`src/rtl/pipe_stage_latch_if.sv`:
```
// Stage-to-stage bundle: upstream payload and strobes in, registered payload and perf counters out.
interface pipe_stage_latch_if #(
    parameter int DATA_W = 128,
    parameter int CTRL_W = 8,
    parameter int REQ_W  = 2,
    parameter int RD_W   = 5,
    parameter int CNT_W  = 32
);
    logic              en_i;
    logic              stall_i;
    logic              flush_i;
    logic              dhit_i;
    logic              valid_i;
    logic              halt_i;
    logic [CTRL_W-1:0] ctrl_i;
    logic [REQ_W-1:0]  req_i;
    logic [RD_W-1:0]   rd_i;
    logic [DATA_W-1:0] data_i;

    logic              valid_o;
    logic              halt_o;
    logic [CTRL_W-1:0] ctrl_o;
    logic [REQ_W-1:0]  req_o;
    logic [RD_W-1:0]   rd_o;
    logic [DATA_W-1:0] data_o;
    logic [CNT_W-1:0]  stall_cnt_o;
    logic [CNT_W-1:0]  flush_cnt_o;

    modport master (
        output en_i, stall_i, flush_i, dhit_i, valid_i, halt_i, ctrl_i, req_i, rd_i, data_i,
        input  valid_o, halt_o, ctrl_o, req_o, rd_o, data_o, stall_cnt_o, flush_cnt_o
    );

    modport slave (
        input  en_i, stall_i, flush_i, dhit_i, valid_i, halt_i, ctrl_i, req_i, rd_i, data_i,
        output valid_o, halt_o, ctrl_o, req_o, rd_o, data_o, stall_cnt_o, flush_cnt_o
    );
endinterface

```
`src/rtl/pipe_stage_latch.sv`:
```
// Inter-stage pipeline register with stall hold, flush-to-bubble, dhit request clear, sticky halt.
// Latency 1 cycle on load; stall holds contents, halt freezes everything until reset.
// PIPE_PERF_CNT_EN adds saturating stall/flush cycle counters; otherwise counters read 0.
module pipe_stage_latch #(
    parameter int DATA_W = 128,
    parameter int CTRL_W = 8,
    parameter int REQ_W  = 2,
    parameter int RD_W   = 5,
    parameter int CNT_W  = 32
) (
    input  logic              CLK,
    input  logic              nRST,
    pipe_stage_latch_if.slave bus
);
    typedef enum logic {RUN, HALTED} state_t;

    state_t state, state_nxt;

    logic              valid_q;
    logic [CTRL_W-1:0] ctrl_q;
    logic [REQ_W-1:0]  req_q;
    logic [RD_W-1:0]   rd_q;
    logic [DATA_W-1:0] data_q;

    logic do_flush, do_load;

    assign do_flush = bus.flush_i;
    assign do_load  = !bus.flush_i && bus.en_i && !bus.stall_i;

    always_ff @(posedge CLK or negedge nRST) begin
        if (!nRST) state <= RUN;
        else       state <= state_nxt;
    end

    // Only a load carrying a valid halting instruction freezes the stage.
    always_comb begin
        state_nxt = state;
        case (state)
            RUN:     if (do_load && bus.valid_i && bus.halt_i) state_nxt = HALTED;
            HALTED:  state_nxt = HALTED;
            default: state_nxt = RUN;
        endcase
    end

    always_ff @(posedge CLK or negedge nRST) begin
        if (!nRST) begin
            valid_q <= 1'b0;
            ctrl_q  <= '0;
            req_q   <= '0;
            rd_q    <= '0;
            data_q  <= '0;
        end else if (state == RUN) begin
            if (do_flush) begin
                valid_q <= 1'b0;
                ctrl_q  <= '0;
                req_q   <= '0;
                rd_q    <= '0;
                data_q  <= '0;
            end else if (do_load) begin
                valid_q <= bus.valid_i;
                ctrl_q  <= bus.ctrl_i;
                req_q   <= bus.req_i;
                rd_q    <= bus.rd_i;
                data_q  <= bus.data_i;
            end else if (bus.dhit_i) begin
                req_q   <= '0;
            end
        end
    end

    assign bus.valid_o = valid_q;
    assign bus.halt_o  = (state == HALTED);
    assign bus.ctrl_o  = ctrl_q;
    assign bus.req_o   = req_q;
    assign bus.rd_o    = rd_q;
    assign bus.data_o  = data_q;

`ifdef PIPE_PERF_CNT_EN
    logic [CNT_W-1:0] stall_cnt, flush_cnt;

    always_ff @(posedge CLK or negedge nRST) begin
        if (!nRST) begin
            stall_cnt <= '0;
            flush_cnt <= '0;
        end else if (state == RUN) begin
            if (bus.en_i && bus.stall_i && !bus.flush_i && (stall_cnt != {CNT_W{1'b1}}))
                stall_cnt <= stall_cnt + 1'b1;
            if (bus.flush_i && (flush_cnt != {CNT_W{1'b1}}))
                flush_cnt <= flush_cnt + 1'b1;
        end
    end

    assign bus.stall_cnt_o = stall_cnt;
    assign bus.flush_cnt_o = flush_cnt;
`else
    assign bus.stall_cnt_o = {CNT_W{1'b0}};
    assign bus.flush_cnt_o = {CNT_W{1'b0}};
`endif
endmodule

```
`src/flat_wrapper.sv`:
```
// flat-port wrapper written by rule: the top's interface ports become plain ports
module pipe_stage_latch_flat 
#(
    parameter int DATA_W = 128,
    parameter int CTRL_W = 8,
    parameter int REQ_W  = 2,
    parameter int RD_W   = 5,
    parameter int CNT_W  = 32
)
  (CLK, nRST, bus_en_i, bus_stall_i, bus_flush_i, bus_dhit_i, bus_valid_i, bus_halt_i, bus_ctrl_i, bus_req_i, bus_rd_i, bus_data_i, bus_valid_o, bus_halt_o, bus_ctrl_o, bus_req_o, bus_rd_o, bus_data_o, bus_stall_cnt_o, bus_flush_cnt_o);
  pipe_stage_latch_if #(.DATA_W(DATA_W), .CTRL_W(CTRL_W), .REQ_W(REQ_W), .RD_W(RD_W), .CNT_W(CNT_W)) bus_i ();
  input  logic CLK;
  input  logic nRST;
  input wire logic [$bits(bus_i.en_i)-1:0] bus_en_i;
  input wire logic [$bits(bus_i.stall_i)-1:0] bus_stall_i;
  input wire logic [$bits(bus_i.flush_i)-1:0] bus_flush_i;
  input wire logic [$bits(bus_i.dhit_i)-1:0] bus_dhit_i;
  input wire logic [$bits(bus_i.valid_i)-1:0] bus_valid_i;
  input wire logic [$bits(bus_i.halt_i)-1:0] bus_halt_i;
  input wire logic [$bits(bus_i.ctrl_i)-1:0] bus_ctrl_i;
  input wire logic [$bits(bus_i.req_i)-1:0] bus_req_i;
  input wire logic [$bits(bus_i.rd_i)-1:0] bus_rd_i;
  input wire logic [$bits(bus_i.data_i)-1:0] bus_data_i;
  output wire logic [$bits(bus_i.valid_o)-1:0] bus_valid_o;
  output wire logic [$bits(bus_i.halt_o)-1:0] bus_halt_o;
  output wire logic [$bits(bus_i.ctrl_o)-1:0] bus_ctrl_o;
  output wire logic [$bits(bus_i.req_o)-1:0] bus_req_o;
  output wire logic [$bits(bus_i.rd_o)-1:0] bus_rd_o;
  output wire logic [$bits(bus_i.data_o)-1:0] bus_data_o;
  output wire logic [$bits(bus_i.stall_cnt_o)-1:0] bus_stall_cnt_o;
  output wire logic [$bits(bus_i.flush_cnt_o)-1:0] bus_flush_cnt_o;
  assign bus_i.en_i = bus_en_i;
  assign bus_i.stall_i = bus_stall_i;
  assign bus_i.flush_i = bus_flush_i;
  assign bus_i.dhit_i = bus_dhit_i;
  assign bus_i.valid_i = bus_valid_i;
  assign bus_i.halt_i = bus_halt_i;
  assign bus_i.ctrl_i = bus_ctrl_i;
  assign bus_i.req_i = bus_req_i;
  assign bus_i.rd_i = bus_rd_i;
  assign bus_i.data_i = bus_data_i;
  assign bus_valid_o = bus_i.valid_o;
  assign bus_halt_o = bus_i.halt_o;
  assign bus_ctrl_o = bus_i.ctrl_o;
  assign bus_req_o = bus_i.req_o;
  assign bus_rd_o = bus_i.rd_o;
  assign bus_data_o = bus_i.data_o;
  assign bus_stall_cnt_o = bus_i.stall_cnt_o;
  assign bus_flush_cnt_o = bus_i.flush_cnt_o;
  pipe_stage_latch #(.DATA_W(DATA_W), .CTRL_W(CTRL_W), .REQ_W(REQ_W), .RD_W(RD_W), .CNT_W(CNT_W)) u_core (.CLK(CLK), .nRST(nRST), .bus(bus_i));
endmodule
```
`config.mk`:
```
export PLATFORM = asap7
export DESIGN_NAME = pipe_stage_latch_flat
export DESIGN_NICKNAME = d
export VERILOG_FILES = /design/src/rtl/pipe_stage_latch_if.sv /design/src/rtl/pipe_stage_latch.sv /design/src/flat_wrapper.sv
export SDC_FILE = /design/constraint.sdc
export NUM_CORES = 1
export LEC_CHECK = 0
export BUFFER_PORTS_ARGS = -buffer_cell BUFx2_ASAP7_75t_R
export CAP_MARGIN = 20
export CORE_MARGIN = 3
export CORE_UTILIZATION = 40
export CORNER = TC
export DETAILED_ROUTE_END_ITERATION = 12
export PLACE_DENSITY = 0.73
export SLEW_MARGIN = 10
export SYNTH_ARGS = -nofsm -noshare
export SYNTH_HDL_FRONTEND = slang
export SYNTH_SLANG_ARGS = --single-unit
```
`constraint.sdc`:
```
# times in ps, capacitances in fF
create_clock -name CLK -period 382 [get_ports CLK]
set_clock_uncertainty 5 [all_clocks]
set_input_delay 76.4 -clock CLK [delete_from_list [all_inputs] [get_ports CLK]]
set_output_delay 76.4 -clock CLK [all_outputs]
set_load 0.5 [all_outputs]
```
==> results.yml, run 1 <==
status:
  status: "complete, no violations"
placed_design:
  dpl.hpwl_mm: 2.44
  io_buffers: 295
  routabilityCongestion: 0.535
  place_ws_ps: 96.2
synth:
  netlist_area_sq_um: 90.5
  synth_ff_type: "DFFASRHQNx1"
  ys_seq_area_share_pct: 60.7
  synth_area_leaders: "DFFASRHQNx1 (61%), AO22x2 (13%), AO22x1 (9.1%), INVx1 (7.0%), BUFx2 (6.2%)"
  ys_seq_elements: 145
  synthCells: 540
  synth_top_area_share_pct: 60.7
  ys_top_cells_by_count: "DFFASRHQNx1 (145), INVx1 (145), AO22x2 (80)"
  yosys_warnings: 1
  synth.avg_cell_area_sq_um: 0.168
  synthDistinctLibCells: 14
  synth_top_cell_by_area: "DFFASRHQNx1"
  async_flop_share_pct: 100
cts:
  insertion_delay_ps: 83
  cts_buffer_depth: 2
  postCtsHoldBufs: 0
  cts_tree: "built"
  h-tree-depth: 4
  clk_pin_slew_ps: 16
  cts_buffers: 17
  post-cts-setup-buffers: 0
  cts_resized: 0
  clock_sinks: 145
  cts_root_buffer: "BUFx4"
layout:
  utilization_pct: 56.1
  seq_area_sq_um: 55.0
  nFillCells: 1106
  nets: 1141
  antenna_cells: 0
  drive_above_1_share_pct: 43.3
  area.growth.synth_to_final_pct: 35.7
  multi_input_area_sq_um: 20.8
pwr:
  clkPwrFrac_pct: 35.5
  leakagePower_nw: 82.2
  peakVddDrop_uv: 3110
  p_sw_uw: 349
  p_int_uw: 777
  p_seq_share_pct: 38.3
  switching_share_pct: 31.0
  power_density_nw_per_um2: 9160
  combPwrFrac_pct: 26.3
grt:
  grt_pass1_wl_mm: 4.17
  grt_pass1_vias: 6166
  grt_max_degree: 87
  grt-ovfl-total: 0
  grt_usage_pct: 7.92
worst_setup_path:
  worst_ep_arrival_time_ps: 212
  path_class: "reg2out"
  crit_path_max_fanout: 4
  start_kind: "register"
  cp-end-kind: "output pin"
  required_ps: 301
floorplanning:
  rows: 54
  core_sq_um: 219
  die_y_um: 21.0
  ios: 360
  die-area_sq_um: 443
  start_util_pct: 41.4
  dieWidth_um: 21.0
route:
  wirelength_mm: 3.01
  drt_iter0_drc: 284
  dr_total_vias: 6807
  viasPerCell: 6.13
  ant_nets: 0
  drcViolationCount: 0
  wl_per_cell_um: 2.72
  drt_first_pass_iters: 4
sta:
  drv_slew: 0
  setup_ws_ps: 88.9
  worst_pin_slew_ps: 229
  tns_ps: 0
  rsz0062_at_grt: "no"
  finalHoldViolations: 0
  post-route-min-period_ps: 293
  min_period_over_period_pct: 76.7
  setup_violations: 0
  relSlewSlack_pct: 28.6
  timing.fmax_ghz: 3.41
min_path:
  hp-class: "in2async"
flow_run:
  drv_cap: 0
## flip-flops by register name, summed over array words and instances, names as in the netlist
signal and count:
u_core.bus.valid_o 1, u_core.bus.data_o 128, u_core.bus.halt_o 1, u_core.bus.req_o 2
u_core.bus.rd_o 5, u_core.bus.ctrl_o 8
## metrics by stage
step	area [sq um]	cells	total power, mW	hold slack (ps)
5_1_grt	123	1110	1.17	0.0206
3_5_place_dp	117	1064	0.733	63.9
2_1_floorplan	99.6	747	0.603	50.2
4_1_cts	122	1095	1.13	2.88
3_3_place_gp	117	1064	0.731	63.6
6_report	123	1110	1.13	3.87
## power groups by stage
stage          combinational, mW  clock [mW]  sequential [mW]
2_1_floorplan              0.167           0            0.436
3_3_place_gp               0.294           0            0.437
3_5_place_dp               0.296           0            0.438
4_1_cts                    0.297       0.405            0.431
5_1_grt                    0.319       0.419            0.434
6_report                   0.296       0.399            0.431
## critical path: stages (launching register included)
cell and delay [ps]:
DFFASRHQNx1 64, BUFx3 30, INVx1 14, BUFx2 21
## logic make-up (layout without fill, tap and decap cells)
family	after synthesis	after routing	synth area share, %
flops	145	145	60.7
other cells	2	209	0.0966
compound gates	147	147	22.5
buf+inv	242	497	16.2
simple gates	4	4	0.499
## routing by layer
layer / up-vias / wire [um] / global-route usage (%)
M1: 2373 / - / -
M2: 3592 / 893 / 14.5
M3: 640 / 1070 / 11.8
M4: 198 / 738 / 9.29
M5: 4 / 318 / 4.57
M6: 0 / 0 / 0
M7: - / 0 / 0
## final timing paths
| check | from | endpoint | slack [ps] | cells past startpoint |
|---|---|---|---|---|
| min in group CLK | bus_data_i[24] | u_core.bus.data_o[24] | 6 | 2 |
| worst min register to register | u_core.bus.req_o[0] | u_core.bus.req_o[0] | 63 | 2 |
| worst min-delay path | nRST | u_core.bus.data_o[47] | 4 | 1 |
| worst max-delay path | u_core.bus.halt_o | bus_halt_o | 89 | 3 |
| max in group asynchronous | nRST | u_core.bus.data_o[72] | 228 | 2 |
| worst max register to register | u_core.bus.halt_o | u_core.bus.data_o[62] | 95 | 4 |
## final cells by class
cell class,count,area share (%)
Timing Repair Buffer,319,19.2
Sequential cell,145,44.7
Clock buffer,20,3.03
Multi-Input combinational cell,151,16.9
Clock inverter,11,0.819
Tie cell,209,7.44
Tap cell,108,2.56
Inverter,147,5.26
## placed cells by master, fill, tap and decap left out, types with 2 or more instances in the layout
master / synthesis / layout
AND4x1: 3 / 3
INVx5: 0 / 2
BUFx3: 0 / 5
INVx1: 145 / 145
INVx4: 0 / 4
AO22x2: 80 / 80
TIELOx1: 1 / 64
DFFASRHQNx1: 145 / 145
BUFx6f: 18 / 4
BUFx4: 0 / 2
BUFx10: 0 / 17
INVx2: 2 / 2
INVx3: 0 / 3
AO22x1: 63 / 63
TIEHIx1: 1 / 145
AO21x1: 2 / 2
BUFx2: 77 / 311
INVx6: 0 / 2
(Power assumes the default switching activity.)
==> run 2, diff against run 1 <==
Settings changed: PLACE_DENSITY 0.73 to 0.76.
Clock period 382 ps to 237 ps, I/O delays scaled along.
==> run 2 against run 1 <==
Cell count up 30%. Worst hold slack better by 3.6 ps. First-iteration DRC count decreased by 43%. Largest cell class unchanged. The run now ends with setup timing unresolved. Die area is the same. Clock power increased by 70%. Non-clock buffer count grew 327. Clock-buffer cell count rose by 2. Sequential power rose by 62%. Final area increased by 22%. Sequential cell count did not move. Critical path depth unchanged. Combinational power rose by 120%.
==> results.yml, run 2 (synthesis gave the netlist of run 1 again) <==
sta:
  drv_slew: 0
  post-route-min-period_ps: 247
  rsz0062_at_grt: "yes"
  tns_ps: -223
  setup_violations: 54
  setup_ws_ps: -9.58
  worst_pin_slew_ps: 100
  timing.fmax_ghz: 4.06
  relSlewSlack_pct: 68.6
  min_period_over_period_pct: 104
  hold_ws_ps: 7.44
  finalHoldViolations: 0
pwr:
  power_density_nw_per_um2: 13600
  peakVddDrop_uv: 6280
  p_seq_share_pct: 34.2
  clkPwrFrac_pct: 33.2
  p_sw_uw: 629
  switching_share_pct: 30.9
  totalPowerFinal_mw: 2.04
  combPwrFrac_pct: 32.5
  p_int_mw: 1.41
  leakagePower_nw: 117
worst_setup_path:
  cp-end-kind: "output pin"
  worst_ep_arrival_time_ps: 194
  cpMaxStageDelayCell: "DFFASRHQNx1"
  path_class: "reg2out"
  required_ps: 185
  ff2ff_path_depth: 6
  crit_family: "flip-flops"
  r2r_slack_ps: -8
  slowest_delay_ps: 64
  r2r_end: "u_core.bus.rd_o[4]"
  start_kind: "register"
  crit_buf_inv: 3
  critical_path.cell_chain: "BUFx6f -> INVx4 -> BUFx6f"
  cpMostUsedCell: "BUFx6f"
  worstReg2RegStart: "u_core.bus.halt_o"
  crit_path_max_fanout: 2
cts:
  clk_pin_slew_ps: 15
  cts_tree: "built"
  h-tree-depth: 4
  cts_buffer_depth: 2
  clock_sinks: 145
  cts_root_buffer: "BUFx4"
  insertion_delay_ps: 83
  cts_buffers: 17
status:
  status: "finished, violations left"
  violations: "setup timing"
route:
  drt_first_pass_iters: 4
  ant_nets: 0
  viasPerCell: 6.02
  wirelength_mm: 3.80
  dr_total_vias: 8659
  drt_iter0_drc: 163
  drcViolationCount: 0
  wl_per_cell_um: 2.64
layout:
  largest_register_ffs: 128
  nets: 1469
  layout_commonest_cell: "BUFx2"
  area.growth.synth_to_final_pct: 65.8
  final_area_sq_um: 150
  antenna_cells: 0
  final_cell_mix: "BUFx2 (530), DFFASRHQNx1 (145), TIEHIx1 (145)"
  utilization_pct: 68.6
  nFillCells: 888
  drive_above_1_share_pct: 57.5
min_path:
  hold_depth: 4
  hp-class: "in2reg"
  min_to: "u_core.bus.req_o[0]"
  min-delay-start: "bus_dhit_i"
placed_design:
  placed_cell_area_sq_um: 119
  routabilityCongestion: 0.536
  io_buffers: 295
  dpl.hpwl_mm: 2.55
floorplanning:
  start_util_pct: 41.4
  core_sq_um: 219
  ios: 360
  dieWidth_um: 21.0
  die_y_um: 21.0
  rows: 54
  die-area_sq_um: 443
grt:
  grt_pass1_vias: 7796
  grt-ovfl-total: 0
  grt_usage_pct: 9.03
  grt_pass1_wl_mm: 4.83
  grt_max_degree: 33
flow_run:
  drv_cap: 0
==> run 2: timing repair <==
| item | CTS | global route |
|---|---|---|
| gates cloned | 0 | 6 |
| gates resized for setup | 4 | 75 |
| setup buffers | 1 | 26 |
| hold buffers | 224 | 70 |
| endpoints found under the hold margin | 168 | 34 |
| endpoints found under the setup margin | 1 | 188 |
| pin swaps | 0 | 2 |
==> run 2: worst max path at each step <==
| stage | startpoint | end | slack (ps) | depth (start not counted) |
|---|---|---|---|---|
| after global placement | bus_flush_i | u_core.bus.data_o[19] | 12 | 6 |
| after global routing | u_core.bus.halt_o | bus_halt_o | -19 | 3 |
| after floorplan | u_core.bus.halt_o | u_core.bus.data_o[100] | 13 | 5 |
| after detailed placement | bus_flush_i | u_core.bus.data_o[122] | 6 | 6 |
| final | u_core.bus.halt_o | bus_halt_o | -10 | 3 |
| after CTS | u_core.bus.halt_o | bus_halt_o | -13 | 3 |
==> run 2: routing by layer <==
| metal | track usage (%) | wire length [um] |
|---|---|---|
| M3 | 15.8 | 1660 |
| M2 | 16.0 | 1020 |
| M7 | 0 | 0 |
| M5 | 4.27 | 295 |
| M6 | 0 | 0 |
| M4 | 9.08 | 823 |
==> run 2: area by class of cell <==
cell class	count	area, sq um	share of cell area (%)
sequential	145	55.0	36.6
tap	108	3.15	2.10
multi-input combinational	152	20.9	13.9
tie	209	9.14	6.09
clock buffer	22	4.10	2.73
inverter	147	6.50	4.33
clock inverter	10	0.919	0.612
timing repair buffer	646	50.4	33.6
==> run 2: through the flow <==
step,setup WS [ps],instances
3_3_place_gp,12.1,1080
6_report,-9.58,1439
3_5_place_dp,6.34,1080
4_1_cts,-13.1,1337
5_1_grt,-19.5,1439
2_1_floorplan,12.8,747
==> run 2: worst reg2reg max path, stage by stage, from the launching register on <==
cell and delay [ps]:
DFFASRHQNx1 64, BUFx6f 25, BUFx3 25, NAND2x2 29
BUFx6f 27, BUFx12f 17, AO22x1 32
==> run 2: power by group through the flow <==
stage	clock [mW]	sequential [mW]	combinational, mW
floorplan	0	0.703	0.269
global placement	0	0.704	0.486
global route	0.703	0.701	0.699
finish	0.677	0.697	0.663
CTS	0.679	0.695	0.557
detailed placement	0	0.706	0.488
==> run 3, diff against run 2 <==
Settings changed: CTS_CLUSTER_SIZE from default to 10, PLACE_DENSITY 0.76 to default, PLACE_DENSITY_LB_ADDON from default to 0.2.
==> run 3 against run 2 <==
The run still ends with setup timing unresolved. Sequential power is essentially flat. Global-route usage shrank 0.44 points. Critical path depth stayed put. Non-clock buffer count unchanged. Via count shrank 2.6%. Sequential share of layout area shrank 0.32 points. Cell count decreased by 0.14%. Routed wire length decreased by 8.6%. Core utilization rose by 0.61 points. Combinational power increased by 3%. Final area up 0.89%. Clock-buffer cell count is 2 lower. Critical endpoint unchanged. Highest routed layer unchanged.
==> results.yml, run 3 (synthesis gave the netlist of run 1 again) <==
cts:
  clk_pin_slew_ps: 17
  h-tree-depth: 4
  cts_tree: "built"
  cts_buffer_depth: 2
  cts_root_buffer: "BUFx4"
  cts_buffers: 17
  clock_sinks: 145
  insertion_delay_ps: 84
floorplanning:
  core_sq_um: 219
  die-area_sq_um: 443
  die_y_um: 21.0
  ios: 360
  rows: 54
  dieWidth_um: 21.0
  start_util_pct: 41.4
sta:
  tns_ps: -150
  setup_ws_ps: -14.9
  timing.fmax_ghz: 3.97
  hold_ws_ps: 6.18
  setup_violations: 58
  relSlewSlack_pct: 68.3
  min_period_over_period_pct: 106
  finalHoldViolations: 0
  drv_slew: 0
  worst_pin_slew_ps: 102
  rsz0062_at_grt: "yes"
  post-route-min-period_ps: 252
grt:
  grt_max_degree: 60
  grt-ovfl-total: 0
  grt_pass1_wl_mm: 4.57
  grt_pass1_vias: 7411
  grt_usage_pct: 8.59
route:
  dr_total_vias: 8437
  m4_length_um: 783
  drt_iter0_drc: 175
  wl_per_cell_um: 2.42
  drt_first_pass_iters: 4
  viasPerCell: 5.87
  m2_length_mm: 1.00
  ant_nets: 0
  m3_length_mm: 1.38
  drcViolationCount: 0
  wirelength_mm: 3.48
layout:
  area.growth.synth_to_final_pct: 67.3
  multi_input_area_sq_um: 20.9
  final_cell_mix: "BUFx2 (485), DFFASRHQNx1 (145), TIEHIx1 (145)"
  utilization_pct: 69.2
  seq_area_sq_um: 55.0
  nFillCells: 1003
  drive_above_1_share_pct: 57.4
  stdcell_count: 1437
  largest_register_ffs: 128
  layout_commonest_cell: "BUFx2"
  nets: 1469
  antenna_cells: 0
pwr:
  p_sw_uw: 615
  leakagePower_nw: 121
  p_seq_share_pct: 34.1
  peakVddDrop_uv: 5980
  combPwrFrac_pct: 33.3
  switching_share_pct: 30.1
  p_int_mw: 1.43
  clkPwrFrac_pct: 32.6
  power_density_nw_per_um2: 13500
flow_run:
  drv_cap: 0
worst_setup_path:
  cpMaxStageDelayCell: "DFFASRHQNx1"
  start_kind: "register"
  cpMostUsedCell: "BUFx3"
  cp-end-kind: "output pin"
  crit_family: "flip-flops"
  slowest_delay_ps: 63
  critical_path.cell_chain: "BUFx3 -> INVx2 -> BUFx3"
  worst_ep_arrival_time_ps: 200
  path_class: "reg2out"
  crit_path_max_fanout: 2
  required_ps: 185
  crit_buf_inv: 3
placed_design:
  place_inst: 1068
  dpl.hpwl_mm: 2.45
  routabilityCongestion: 0.535
  io_buffers: 295
min_path:
  hp-class: "in2reg"
status:
  violations: "setup timing"
  status: "finished, violations left"
## run 3: cell types whose count changed in the layout (fill, tap and decap cells not counted), moves of 2 or more
cell	before	now
INVx6	3	1
BUFx2	530	485
BUFx6f	18	9
BUFx3	96	142
BUFx16f	0	3
INVx3	4	2
## run 3: path summary, 6_finish.rpt
kind,depth (start not counted),slack [ps],to,startpoint
max,3,-15,bus_halt_o,u_core.bus.halt_o
min,4,6,u_core.bus.req_o[0],bus_dhit_i
max reg2reg,6,-6,u_core.bus.ctrl_o[3],u_core.bus.halt_o
min reg2reg,2,65,u_core.bus.valid_o,u_core.bus.valid_o
max in group asynchronous,4,152,u_core.bus.data_o[110],nRST
min in group asynchronous,4,18,u_core.bus.data_o[74],nRST
## run 3: through the flow
stage	power [mW]	setup WS (ps)	instance area, sq um
final	2.04	-14.9	151
after global routing	2.11	-23.4	151
after CTS	1.92	-14.3	139
after detailed placement	1.19	6.32	118
after global placement	1.19	9.86	118
after floorplan	0.972	12.8	99.6
## run 3: cell type report
cell class / count / share of cell area, %
sequential: 145 / 36.3
timing repair buffer: 646 / 34.1
multi-input combinational: 152 / 13.8
tie: 209 / 6.04
inverter: 147 / 4.27
clock buffer: 20 / 2.61
tap: 108 / 2.08
clock inverter: 10 / 0.751
## run 3: power groups by stage
stage	combinational, mW	sequential (mW)	clock, mW
3_3_place_gp	0.484	0.704	0
3_5_place_dp	0.484	0.705	0
2_1_floorplan	0.269	0.703	0
6_report	0.681	0.696	0.665
4_1_cts	0.551	0.695	0.673
5_1_grt	0.719	0.700	0.694
## run 3: timing repair
item | 4_1_cts | 5_1_grt
pin swaps | 0 | 2
hold buffers | 222 | 73
endpoints found under the setup margin | 1 | 208
endpoints found under the hold margin | 167 | 39
cloned | 0 | 6
resized for setup | 2 | 115
setup buffers | 1 | 37
## run 3: metal layers
metal	part of all wire, %	global-route usage, %
M2	29	15.9
M4	23	9.00
M7	0	0
M5	8.8	4.66
M6	0	0
M3	40	13.7
## run 3: worst min-delay path, delay by kind of cell
kind                   cells  cell delay (ps)
buffers and inverters      2               32
AO/OA/AOI/OAI              2               29
